$ cat config.mk
export PLATFORM = ihp-sg13g2
export DESIGN_NAME = parallel_transfer_ctrl_flat
export DESIGN_NICKNAME = d
export VERILOG_FILES = /design/src/rtl/parallel_transfer_ctrl_if.sv /design/src/rtl/parallel_transfer_ctrl.sv /design/src/flat_wrapper.sv
export SDC_FILE = /design/constraint.sdc
export NUM_CORES = 1
export LEC_CHECK = 0
export BUFFER_PORTS_ARGS = -buffer_cell sg13g2_buf_1
export CAP_MARGIN = 20
export CORE_AREA = 18 18 81 84
export DETAILED_ROUTE_END_ITERATION = 10
export DIE_AREA = 0 0 99 102
export SYNTH_ARGS = -nofsm -noshare
export SYNTH_HDL_FRONTEND = slang
export SYNTH_SLANG_ARGS = --single-unit
$ cat constraint.sdc
create_clock -name i_clk -period 2.6 [get_ports i_clk]
set_clock_uncertainty 0.2 [all_clocks]
set_input_delay 0.39 -clock i_clk [delete_from_list [all_inputs] [get_ports i_clk]]
set_output_delay 0.39 -clock i_clk [all_outputs]
set_load 0.02 [all_outputs]
$ cat src/rtl/parallel_transfer_ctrl_if.sv
// Command/transfer-register bus for parallel_transfer_ctrl.
// master: the requester (front panel / test stimulus); slave: the controller.
interface parallel_transfer_ctrl_if #(
  parameter int WIDTH = 4
);
  logic             cmd_valid;
  logic [1:0]       cmd;
  logic [WIDTH-1:0] data_in;
  logic             cmd_ready;
  logic             busy;
  logic             done;
  logic             err;
  logic [WIDTH-1:0] a;
  logic [WIDTH-1:0] b;

  modport master (
    output cmd_valid, cmd, data_in,
    input  cmd_ready, busy, done, err, a, b
  );

  modport slave (
    input  cmd_valid, cmd, data_in,
    output cmd_ready, busy, done, err, a, b
  );
endinterface

$ cat src/rtl/parallel_transfer_ctrl.sv
// parallel_transfer_ctrl: command-driven sequencer owning transfer registers a and b.
// One command at a time is accepted over cmd_valid/cmd_ready and applied as a
// fixed-latency move: LOAD_A, A_TO_B, SWAP or CLEAR, acknowledged by done/err.
// Build option: define PDT_SWAP_EN to implement SWAP (SWP1/SWP2 states and tmp).
// Without it, SWAP is still accepted but answered with an err pulse.
module parallel_transfer_ctrl #(
  parameter int WIDTH = 4
) (
  input  logic                     i_clk,
  input  logic                     i_rst,
  parallel_transfer_ctrl_if.slave  bus
);

  localparam logic [1:0] OP_LOAD_A = 2'b00;
  localparam logic [1:0] OP_A_TO_B = 2'b01;
  localparam logic [1:0] OP_SWAP   = 2'b10;
  localparam logic [1:0] OP_CLEAR  = 2'b11;

  typedef enum logic [2:0] {
    ST_IDLE = 3'd0,
    ST_EXEC = 3'd1,
`ifdef PDT_SWAP_EN
    ST_SWP1 = 3'd2,
    ST_SWP2 = 3'd3,
`endif
    ST_FIN  = 3'd4,
    ST_ERR  = 3'd5
  } state_t;

  state_t           r_state;
  state_t           w_state_nxt;
  logic [1:0]       r_cmd_q;
  logic [WIDTH-1:0] r_data_q;
  logic [WIDTH-1:0] r_a;
  logic [WIDTH-1:0] r_b;
`ifdef PDT_SWAP_EN
  logic [WIDTH-1:0] r_tmp;
`endif

  logic w_ready;
  logic w_accept;

  // Ready only in IDLE, and never while reset is asserted.
  assign w_ready  = (r_state == ST_IDLE) && !i_rst;
  assign w_accept = bus.cmd_valid && w_ready;

  // State register.
  always_ff @(posedge i_clk) begin
    if (i_rst) begin
      r_state <= ST_IDLE;
    end else begin
      r_state <= w_state_nxt;
    end
  end

  // Next-state decode. Unsupported opcodes pass through EXEC so that err
  // lands on the same cycle a done would for a single-cycle command.
  always_comb begin
    w_state_nxt = r_state;
    case (r_state)
      ST_IDLE: begin
        if (w_accept) begin
`ifdef PDT_SWAP_EN
          if (bus.cmd == OP_SWAP) begin
            w_state_nxt = ST_SWP1;
          end else begin
            w_state_nxt = ST_EXEC;
          end
`else
          w_state_nxt = ST_EXEC;
`endif
        end else begin
          w_state_nxt = ST_IDLE;
        end
      end
      ST_EXEC: begin
        if (r_cmd_q == OP_SWAP) begin
          w_state_nxt = ST_ERR;
        end else begin
          w_state_nxt = ST_FIN;
        end
      end
`ifdef PDT_SWAP_EN
      ST_SWP1: w_state_nxt = ST_SWP2;
      ST_SWP2: w_state_nxt = ST_FIN;
`endif
      ST_FIN:  w_state_nxt = ST_IDLE;
      ST_ERR:  w_state_nxt = ST_IDLE;
      default: w_state_nxt = ST_IDLE;
    endcase
  end

  // Command capture and transfer-register moves; reset discards any partial swap.
  always_ff @(posedge i_clk) begin
    if (i_rst) begin
      r_cmd_q  <= 2'b00;
      r_data_q <= {WIDTH{1'b0}};
      r_a      <= {WIDTH{1'b0}};
      r_b      <= {WIDTH{1'b0}};
`ifdef PDT_SWAP_EN
      r_tmp    <= {WIDTH{1'b0}};
`endif
    end else begin
      if (w_accept) begin
        r_cmd_q  <= bus.cmd;
        r_data_q <= bus.data_in;
      end
      case (r_state)
        ST_EXEC: begin
          case (r_cmd_q)
            OP_LOAD_A: r_a <= r_data_q;
            OP_A_TO_B: r_b <= r_a;
            OP_CLEAR: begin
              r_a <= {WIDTH{1'b0}};
              r_b <= {WIDTH{1'b0}};
            end
            default: begin
              r_a <= r_a;
              r_b <= r_b;
            end
          endcase
        end
`ifdef PDT_SWAP_EN
        ST_SWP1: begin
          r_tmp <= r_a;
          r_a   <= r_b;
        end
        ST_SWP2: begin
          r_b <= r_tmp;
        end
`endif
        default: begin
          r_a <= r_a;
          r_b <= r_b;
        end
      endcase
    end
  end

  // Status outputs decode directly from the state register.
  assign bus.cmd_ready = w_ready;
  assign bus.busy      = (r_state != ST_IDLE);
  assign bus.done      = (r_state == ST_FIN);
  assign bus.err       = (r_state == ST_ERR);
  assign bus.a         = r_a;
  assign bus.b         = r_b;

endmodule

$ cat src/flat_wrapper.sv
// flat-port wrapper written by rule: the top's interface ports become plain ports
module parallel_transfer_ctrl_flat 
#(
  parameter int WIDTH = 4
)
  (i_clk, i_rst, bus_cmd_valid, bus_cmd, bus_data_in, bus_cmd_ready, bus_busy, bus_done, bus_err, bus_a, bus_b);
  parallel_transfer_ctrl_if #(.WIDTH(WIDTH)) bus_i ();
  input  logic i_clk;
  input  logic i_rst;
  input wire logic [$bits(bus_i.cmd_valid)-1:0] bus_cmd_valid;
  input wire logic [$bits(bus_i.cmd)-1:0] bus_cmd;
  input wire logic [$bits(bus_i.data_in)-1:0] bus_data_in;
  output wire logic [$bits(bus_i.cmd_ready)-1:0] bus_cmd_ready;
  output wire logic [$bits(bus_i.busy)-1:0] bus_busy;
  output wire logic [$bits(bus_i.done)-1:0] bus_done;
  output wire logic [$bits(bus_i.err)-1:0] bus_err;
  output wire logic [$bits(bus_i.a)-1:0] bus_a;
  output wire logic [$bits(bus_i.b)-1:0] bus_b;
  assign bus_i.cmd_valid = bus_cmd_valid;
  assign bus_i.cmd = bus_cmd;
  assign bus_i.data_in = bus_data_in;
  assign bus_cmd_ready = bus_i.cmd_ready;
  assign bus_busy = bus_i.busy;
  assign bus_done = bus_i.done;
  assign bus_err = bus_i.err;
  assign bus_a = bus_i.a;
  assign bus_b = bus_i.b;
  parallel_transfer_ctrl #(.WIDTH(WIDTH)) u_core (.i_clk(i_clk), .i_rst(i_rst), .bus(bus_i));
endmodule
==> results of run 1 <==
## stage by stage
stage | hold WS [ns] | cells
final | 0.0931 | 120
after global routing | 0.118 | 120
after CTS | 0.0973 | 120
after detailed placement | 0.0853 | 115
after global placement | 0.0812 | 115
after floorplan | 0.129 | 95
## metal layers
metal,GRT usage (%),vias up,wire length (um)
Metal5,0,-,0
Metal4,0,0,36
Metal3,6.24,6,1140
Metal2,9.64,269,1290
Metal1,-,353,-
## logic make-up after synthesis
kind of cell | after synthesis
muxes | 7
DFF | 16
and+or+nand+nor | 35
buffers and inverters | 5
other | 1
AOI/OAI and AO/OA | 16
## power breakdown
part	switching (W)	total, W	internal, W
Sequential	0.00000541	0.000351	0.000345
Clock	0.0000511	0.0000891	0.0000379
Combinational	0.0000243	0.0000448	0.0000205
## sequential cells by signal (all words and copies together) (netlist names)
name / cells
u_core.bus.a: 4
u_core.bus.b: 4
u_core.r_cmd_q: 2
u_core.r_data_q: 4
u_core.r_state: 2
## placed cells by master (no fill, tap or decap)
| cell | count |
|---|---|
| a21oi_1 | 4 |
| a22oi_1 | 4 |
| and2_1 | 3 |
| buf_1 | 24 |
| buf_2 | 5 |
| dfrbpq_1 | 16 |
| inv_1 | 1 |
| mux2_1 | 7 |
| nand2_1 | 4 |
| nand2b_1 | 1 |
| nand3b_1 | 2 |
| nand4_1 | 4 |
| nor2_1 | 2 |
| nor2_2 | 1 |
| nor2b_1 | 15 |
| nor2b_2 | 1 |
| o21ai_1 | 8 |
| or2_1 | 2 |
| tiehi | 16 |
## worst max-delay path, stage by stage, from the launching register on
cell and delay (ns):
dfrbpq_1 0.19, buf_1 0.13, or2_1 0.14, nor2_1 0.06, buf_1 0.13
## cell type report
| class | count | area share (%) |
|---|---|---|
| Clock buffer | 5 | 2.62 |
| Inverter | 1 | 0.314 |
| Multi-Input combinational cell | 58 | 35.0 |
| Sequential cell | 16 | 45.3 |
| Tie cell | 16 | 6.71 |
| Timing Repair Buffer | 24 | 10.1 |
## worst max path at each step
stage / to / slack [ns] / depth (start not counted)
finish: bus_cmd_ready / 1.19 / 4
global route: bus_cmd_ready / 1.07 / 4
CTS: bus_cmd_ready / 1.15 / 4
detailed placement: u_core.r_data_q[2] / 1.20 / 4
global placement: u_core.r_data_q[3] / 1.24 / 4
floorplan: bus_cmd_ready / 1.25 / 3
==> impl_metrics.toml, run 1 <==
[yosys]
synth-compound-area-share_pct = 10.5
synth_cell_types = 20
yosys.area_share.simple_pct = 22.4
synth_comb_area_leader = "simple AND/OR/NAND/NOR gates"
synth_mux_area_share_pct = 8.73
synth.top_cell.area_share_pct = 53.9
yosys-top-cells-area = "dfrbpq_1, nor2b_1, mux2_1"
synthFlopType = "dfrbpq_1"
yosys.area.top_type = "dfrbpq_1"
yosysMostFrequentCell = "dfrbpq_1"
ys_warn_count = 1
syn_area_per_cell_um2 = 18.2
synth_area_um2 = 1460
synth_seq_cells = 16
synth_xor_area_share_pct = 0
netlist_instances = 80
synth_common_cells = "dfrbpq_1, nor2b_1, o21ai_1, mux2_1"
seq_area_frac_synth_pct = 53.9

[sta]
worst_slack_ns = 1.19
timing.slew.headroom_pct = 86.9
setup_viol = 0
setup_tns_ns = 0
period_minus_slack_ns = 1.41
finalCritPeriodShare_pct = 54.4
fmax_mhz = 707
rsz0062_at_grt = "false"
drv_fanout = 0
drv_slew = 0
finalHoldViolations = 0
worst_pin_slew_ns = 0.330

[worst_setup_path]
crit_required_ns = 2.01
r2r-end = "u_core.r_state[0]"
r2r_setup_slack_ns = 1.39
path_max_fanout = 7
reg2reg_from = "u_core.r_cmd_q[0]"
worstSetupStartpointType = "register"
reg2reg_depth = 4
arrival_ns = 0.82
crit_start = "u_core.r_state[0]"
crit_path_end_kind = "output pin"
critPathKind = "reg -> out"

[die]
fp.dieArea_um2 = 10100
core_area_um2 = 4010
start_util_pct = 36.3
io_pins = 21
dieHeight_um = 102
row_count = 17
taps = 0
die_w_um = 99

[hold_path]
min_path_type = "reg -> reg"
hold_depth = 2
hold_start = "u_core.bus.b[3]"
holdPathEnd = "u_core.bus.b[3]"

[routing]
first_pass_iters = 4
drc = 0
vias = 628
ant_nets = 0
drt_iter0_drc = 77
wl_um = 2460
wl_per_cell_um = 20.5
via_per_inst = 5.23

[power_and_ir_drop]
power_density_nw_per_um2 = 280
power_w = 0.000485
cellLeakagePower_nw = 145
vdd_drop_max_v = 0.00111

[layout]
fillers = 261
nNetsFinal = 131
design_area_um2 = 1730
seq_area_um2 = 784
multi_input_area_um2 = 606
postLayoutCoreUtil_pct = 43.2
diodes = 0
area_growth_syn_to_layout_pct = 19.0
drive_gt1_share_pct = 5.83

[global_route]
grt-ovfl-total = 0
grt_pass1_vias = 674
antenna_found_initial = 0
grt_pass1_wl_um = 4130
grt_use_total_pct = 3.89
grt_max_degree = 9

[clocking]
post-cts-setup-buffer-count = 0
cts_resized = 0
htreeDepth = 2
cts_buffer_depth = 2
cts_tree = "built"
clkLatencyLatePin_ns = 0.18
cts_sinks = 16
numCtsBuffers = 5
cts_hold_buf = 0
cts.clk_slew.worst_paths_ns = 0.05
clock-root-buffer = "buf_2"

[status]
outcome = "finished clean"

[placed_design]
placed_area_um2 = 1690
gp_congestion = 0.473
port_buffers = 20
preCtsSetupSlack_ns = 1.20

[flow_run]
maxCapViolations = 0
Note: power is estimated with default switching activity, not from simulation.
==> run 2: changes to the inputs <==
--- a/config.mk
+++ b/config.mk
@@ -5,6 +5,7 @@
 export SDC_FILE = /design/constraint.sdc
 export NUM_CORES = 1
 export LEC_CHECK = 0
+export ABC_AREA = 1
 export BUFFER_PORTS_ARGS = -buffer_cell sg13g2_buf_1
 export CAP_MARGIN = 20
 export CORE_AREA = 18 18 81 84
==> constraint.sdc (replaced) <==
create_clock -name i_clk -period 1.2 [get_ports i_clk]
set_clock_uncertainty 0.2 [all_clocks]
set_input_delay 0.18 -clock i_clk [delete_from_list [all_inputs] [get_ports i_clk]]
set_output_delay 0.18 -clock i_clk [all_outputs]
set_load 0.02 [all_outputs]
==> run 2 against run 1 <==
Design area up 7.4%; power up 120%; synthesized cell count up 20%; non-clock buffer count up 9; die area unchanged; count of clock-buffer cells in the layout unchanged; combinational power up 140%; critical path type is now in -> reg; largest power group unchanged; highest routed layer unchanged.
==> impl_metrics.toml, run 2 <==
[global_route]
grt.busiest_layer = "Metal2"
grt_max_degree = 9
grt_use_total_pct = 4.12
metal2_usage_pct = 10.8
grt.metal4_usage_pct = 0
grt_pass1_wl_um = 4250
grt_pass1_vias = 712
antenna_found_initial = 0
grt-ovfl-total = 0
grtUsagemetal3_pct = 6.13

[worst_setup_path]
path_depth = 5
arrival_ns = 0.99
r2r_setup_slack_ns = 0.09
critPathTopFamily = "buffers and inverters"
cpPeakStageDelay_ns = 0.35
r2r-end = "u_core.bus.a[1]"
worstSetupStartpointType = "primary input"
crit_buf_inv = 3
crit_path_end_kind = "register"
path_max_fanout = 8
cp_cell_sequence = "dlygate4sd3_1, buf_1, nand3_1, buf_2, o21ai_1"
critPathKind = "in -> reg"
reg2reg_depth = 6
reg2reg_from = "u_core.r_state[0]"
crit_end = "u_core.r_data_q[2]"
slowest_stage = "dlygate4sd3_1"
crit_start = "bus_cmd_valid"
crit_required_ns = 1.06

[placed_design]
gp_congestion = 0.455
port_buffers = 20
hpwl_um = 1890

[layout]
drive_gt1_share_pct = 8.84
mostFrequentLayoutCells = "buf_1, nand2_1, tiehi, dfrbpq_1"
area_growth_syn_to_layout_pct = 32.1
diodes = 0
final_common_cell = "buf_1"
nNetsFinal = 158

[power_and_ir_drop]
combPwrFrac_pct = 10.0
internal_power_w = 0.000882
pwr-share-seq_pct = 72.0
swShare_pct = 17.2
power_w = 0.00107
cellLeakagePower_nw = 142
clkPwrFrac_pct = 18.1
power_density_nw_per_um2 = 573
power.switching_w = 0.000184
vdd_drop_max_v = 0.00977

[die]
fp.dieArea_um2 = 10100
row_count = 17
start_util_pct = 35.1
dieHeight_um = 102
die_w_um = 99
io_pins = 21
core_area_um2 = 4010
taps = 0

[yosys]
yosysMostFrequentCell = "nand2_1"
yosys-top-cells-area = "dfrbpq_1, nand2_1, nor2_1"
synth-compound-area-share_pct = 6.44
syn_area_per_cell_um2 = 14.7
ys_warn_count = 1
synthFlopType = "dfrbpq_1"
synth_cell_types = 16
synth_common_cells = "nand2_1, dfrbpq_1, nor2_1, inv_1, nand3_1"
seq_area_frac_synth_pct = 55.7
yosys.area_share.simple_pct = 30.7
synth_area_um2 = 1410
synth.top_cell.area_share_pct = 55.7
synth_mux_area_share_pct = 0
yosys.area.top_type = "dfrbpq_1"
netlist_instances = 96
synth_seq_cells = 16
synth_xor_area_share_pct = 0
synth_comb_area_leader = "simple AND/OR/NAND/NOR gates"

[clocking]
htreeDepth = 2
clock-root-buffer = "buf_2"
cts_buffer_depth = 2
clkLatencyLatePin_ns = 0.18
cts.clk_slew.worst_paths_ns = 0.05
cts_sinks = 16
cts_tree = "built"
numCtsBuffers = 5

[hold_path]
min_path_type = "in -> reg"
hold_start = "i_rst"

[status]
outcome = "finished clean"

[routing]
wl_per_cell_um = 17.6
drc = 0
vias = 727
drt_iter0_drc = 72
first_pass_iters = 4
via_per_inst = 4.95
ant_nets = 0
wl_um = 2590

[sta]
worst_pin_slew_ns = 0.156
drv_slew = 0
period_minus_slack_ns = 1.13
fmax_mhz = 882
setup_tns_ns = 0
finalCritPeriodShare_pct = 94.5
drv_fanout = 0
finalHoldViolations = 0
timing.slew.headroom_pct = 93.8
setup_viol = 0

[flow_run]
maxCapViolations = 0
==> run 2: area by class of cell <==
cell class,count,area (um2)
fill,245,2150
timing repair buffer,33,308
clock buffer,5,45.4
tie,16,116
sequential,16,786
multi-input combinational,64,526
inverter,13,78.0
==> run 2: repair_timing <==
action / in CTS / in global routing
hold buffers: 7 / 0
setup buffers: 0 / 2
endpoints found under the setup margin: 0 / 6
gates resized for setup: 0 / 3
hold endpoints to repair: 6 / 0
==> run 2: kinds of logic after synthesis <==
group	count (synthesis)
simple gates	54
buf+inv	15
flops	16
other cells	1
compound gates	10
==> run 2: how the worst min path moves through the flow <==
stage,to,cells after the start
3_5_place_dp,u_core.bus.b[3],2
5_1_grt,u_core.r_state[2],3
2_1_floorplan,u_core.r_cmd_q[0],2
6_report,u_core.r_cmd_q[1],4
4_1_cts,u_core.r_state[2],3
3_3_place_gp,u_core.bus.b[3],2
==> run 2: stage by stage <==
stage	area, um2	worst slack [ns]	instances	util, %	hold WS (ns)
2_1_floorplan	1520	0.141	111	-	0.0866
3_3_place_gp	1680	0.128	133	41.9	0.0817
3_5_place_dp	1680	0.110	133	41.9	0.0810
4_1_cts	1840	0.0561	145	45.8	0.0409
5_1_grt	1860	-0.0121	147	46.4	0.0410
6_report	1860	0.0661	147	46.4	0.0563
==> run 2: routing by layer <==
metal	vias to the layer above	wire (um)
Metal5	-	0
Metal4	0	115
Metal3	22	995
Metal2	309	1480
Metal1	396	-
==> run 2: tightest hold or removal path, cell delays in order <==
cell	delay, ns
buf_1	0.06
nor2_1	0.03
nand3_1	0.07
a21oi_1	0.07
==> run 2: power by group through the flow <==
stage | registers (W) | clock network, W | logic, W
floorplan | 0.000777 | 0 | 0.0000554
global placement | 0.000776 | 0 | 0.0000847
detailed placement | 0.000777 | 0 | 0.0000860
CTS | 0.000766 | 0.000204 | 0.000100
global route | 0.000768 | 0.000231 | 0.000120
finish | 0.000767 | 0.000193 | 0.000106
==> run 3: changes to the inputs <==
--- a/config.mk
+++ b/config.mk
@@ -11,6 +11,7 @@
 export CORE_AREA = 18 18 81 84
 export DETAILED_ROUTE_END_ITERATION = 10
 export DIE_AREA = 0 0 99 102
+export SETUP_SLACK_MARGIN = 0.5
 export SYNTH_ARGS = -nofsm -noshare
 export SYNTH_HDL_FRONTEND = slang
 export SYNTH_SLANG_ARGS = --single-unit
==> run 3 against run 2 <==
The flow now finishes with violations (hold timing); fmax rose by 6.9%; utilization rose by 9.3 points; sequential cell count did not move; setup slack improved by 0.074 ns; via count rose by 7.4%; wire length rose by 16%; final cell count rose by 12%; count of clock-buffer cells in the layout rose by 3.
==> impl_metrics.toml, run 3 (same netlist as run 2, synthesis figures left out) <==
[worst_setup_path]
path_max_fanout = 5
crit_buf_inv = 4
critPathTopFamily = "simple AND/OR/NAND/NOR gates"
cp_common_cell = "buf_1"
crit_required_ns = 1.07
cp_cell_sequence = "inv_2, nand2_2, nor2_2, buf_1, buf_1, buf_1, nand3_1, nand2_1"
crit_path_end_kind = "register"
cpPeakStageDelay_ns = 0.21
arrival_ns = 0.93
critPathKind = "reg -> reg"
slowest_stage = "dfrbpq_2"
worstSetupStartpointType = "register"

[sta]
drv_slew = 0
setup_viol = 0
finalHoldViolations = 6
worst_slack_ns = 0.140
rsz0062_at_grt = "true"
holdWs_ns = -0.0353
timing.slew.headroom_pct = 94.3
period_minus_slack_ns = 1.06
finalCritPeriodShare_pct = 88.3
drv_fanout = 0
setup_tns_ns = 0
fmax_mhz = 943
worst_pin_slew_ns = 0.144

[power_and_ir_drop]
power_density_nw_per_um2 = 521
cellLeakagePower_nw = 125
power_w = 0.00116
vdd_drop_max_v = 0.00494

[layout]
design_area_um2 = 2230
nNetsFinal = 172
drive_gt1_share_pct = 34.1
final_common_cell = "buf_1"
fillers = 236
mostFrequentLayoutCells = "buf_1, tiehi, nand2_1, buf_8, buf_2"
area_growth_syn_to_layout_pct = 58.6
diodes = 0

[routing]
drc = 0
wl_um = 2990
metal2_length_um = 1810
vias = 781
via_per_inst = 4.76
metal4_length_um = 146
ant_nets = 0
wl_per_cell_um = 18.3
wl_metal3_um = 1040
first_pass_iters = 4
drt_iter0_drc = 51

[die]
fp.dieArea_um2 = 10100
row_count = 17
io_pins = 21
start_util_pct = 35.1
core_area_um2 = 4010
taps = 0
die_w_um = 99
dieHeight_um = 102

[clocking]
clock-root-buffer = "buf_2"
cts_buffer_depth = 2
numCtsBuffers = 5
htreeDepth = 2
cts_sinks = 16
cts.clk_slew.worst_paths_ns = 0.06
cts_tree = "built"
clkLatencyLatePin_ns = 0.19

[global_route]
grt-ovfl-total = 0
grt_use_total_pct = 4.60
antenna_found_initial = 0
grt_pass1_vias = 801
grt_max_degree = 9
grt_pass1_wl_um = 4850

[placed_design]
placed_area_um2 = 1700
preCtsSetupSlack_ns = 0.151
port_buffers = 20
gp_congestion = 0.470
hpwl_um = 1910

[status]
failed_checks = "hold timing"
outcome = "finished with violations"

[flow_run]
maxCapViolations = 0

[hold_path]
min_path_type = "in -> reg"
run 3: changes by cell type in the layout (fill, tap and decap cells not counted), sizes merged:
cell	change
buf	+24
dlygate4sd3	-7
run 3: power breakdown:
part           switching, W  internal (W)
Sequential        0.0000143      0.000757
Clock              0.000124      0.000110
Combinational     0.0000784     0.0000787
Total              0.000217      0.000946
run 3: layer usage:
metal / vias to the layer above / part of all wire (%) / global-route usage (%)
Metal1: 432 / - / -
Metal4: 0 / 4.9 / 0.517
Metal3: 19 / 35 / 6.28
Metal5: - / 0 / 0
Metal2: 330 / 60 / 12.3
run 3: stage by stage:
| stage | instances | util (%) |
|---|---|---|
| floorplan | 111 | - |
| global placement | 134 | 42.4 |
| detailed placement | 134 | 42.4 |
| global route | 164 | 55.7 |
| CTS | 162 | 53.6 |
| finish | 164 | 55.7 |
run 3: area by class of cell:
class	instances	area, um2	share of cell area (%)
Timing Repair Buffer	47	562	25.2
Sequential cell	16	802	35.9
Tie cell	16	116	5.20
Multi-Input combinational cell	64	593	26.6
Inverter	13	92.5	4.14
Clock buffer	8	67.1	3.01
run 3: what timing repair did:
item                       in CTS  in global routing
resized for setup              41                 14
setup endpoints to repair      27                 28
pin swaps                      10                  4
hold endpoints to repair        6                  6
setup buffers                  20                  2
run 3: final timing paths:
| kind | from | end | slack (ns) | cells after the start |
|---|---|---|---|---|
| max reg2reg | u_core.r_state[2] | u_core.r_cmd_q[0] | 0.14 | 8 |
| max | u_core.r_state[2] | u_core.r_cmd_q[0] | 0.14 | 8 |
| min reg2reg | u_core.r_state[2] | u_core.r_state[2] | 0.10 | 1 |
| min | bus_data_in[1] | u_core.r_data_q[1] | -0.04 | 3 |
run 3: worst min-delay path, delay by kind of cell:
family	cells	cell delay (ns)
buf+inv	2	0.08
compound gates	1	0.05
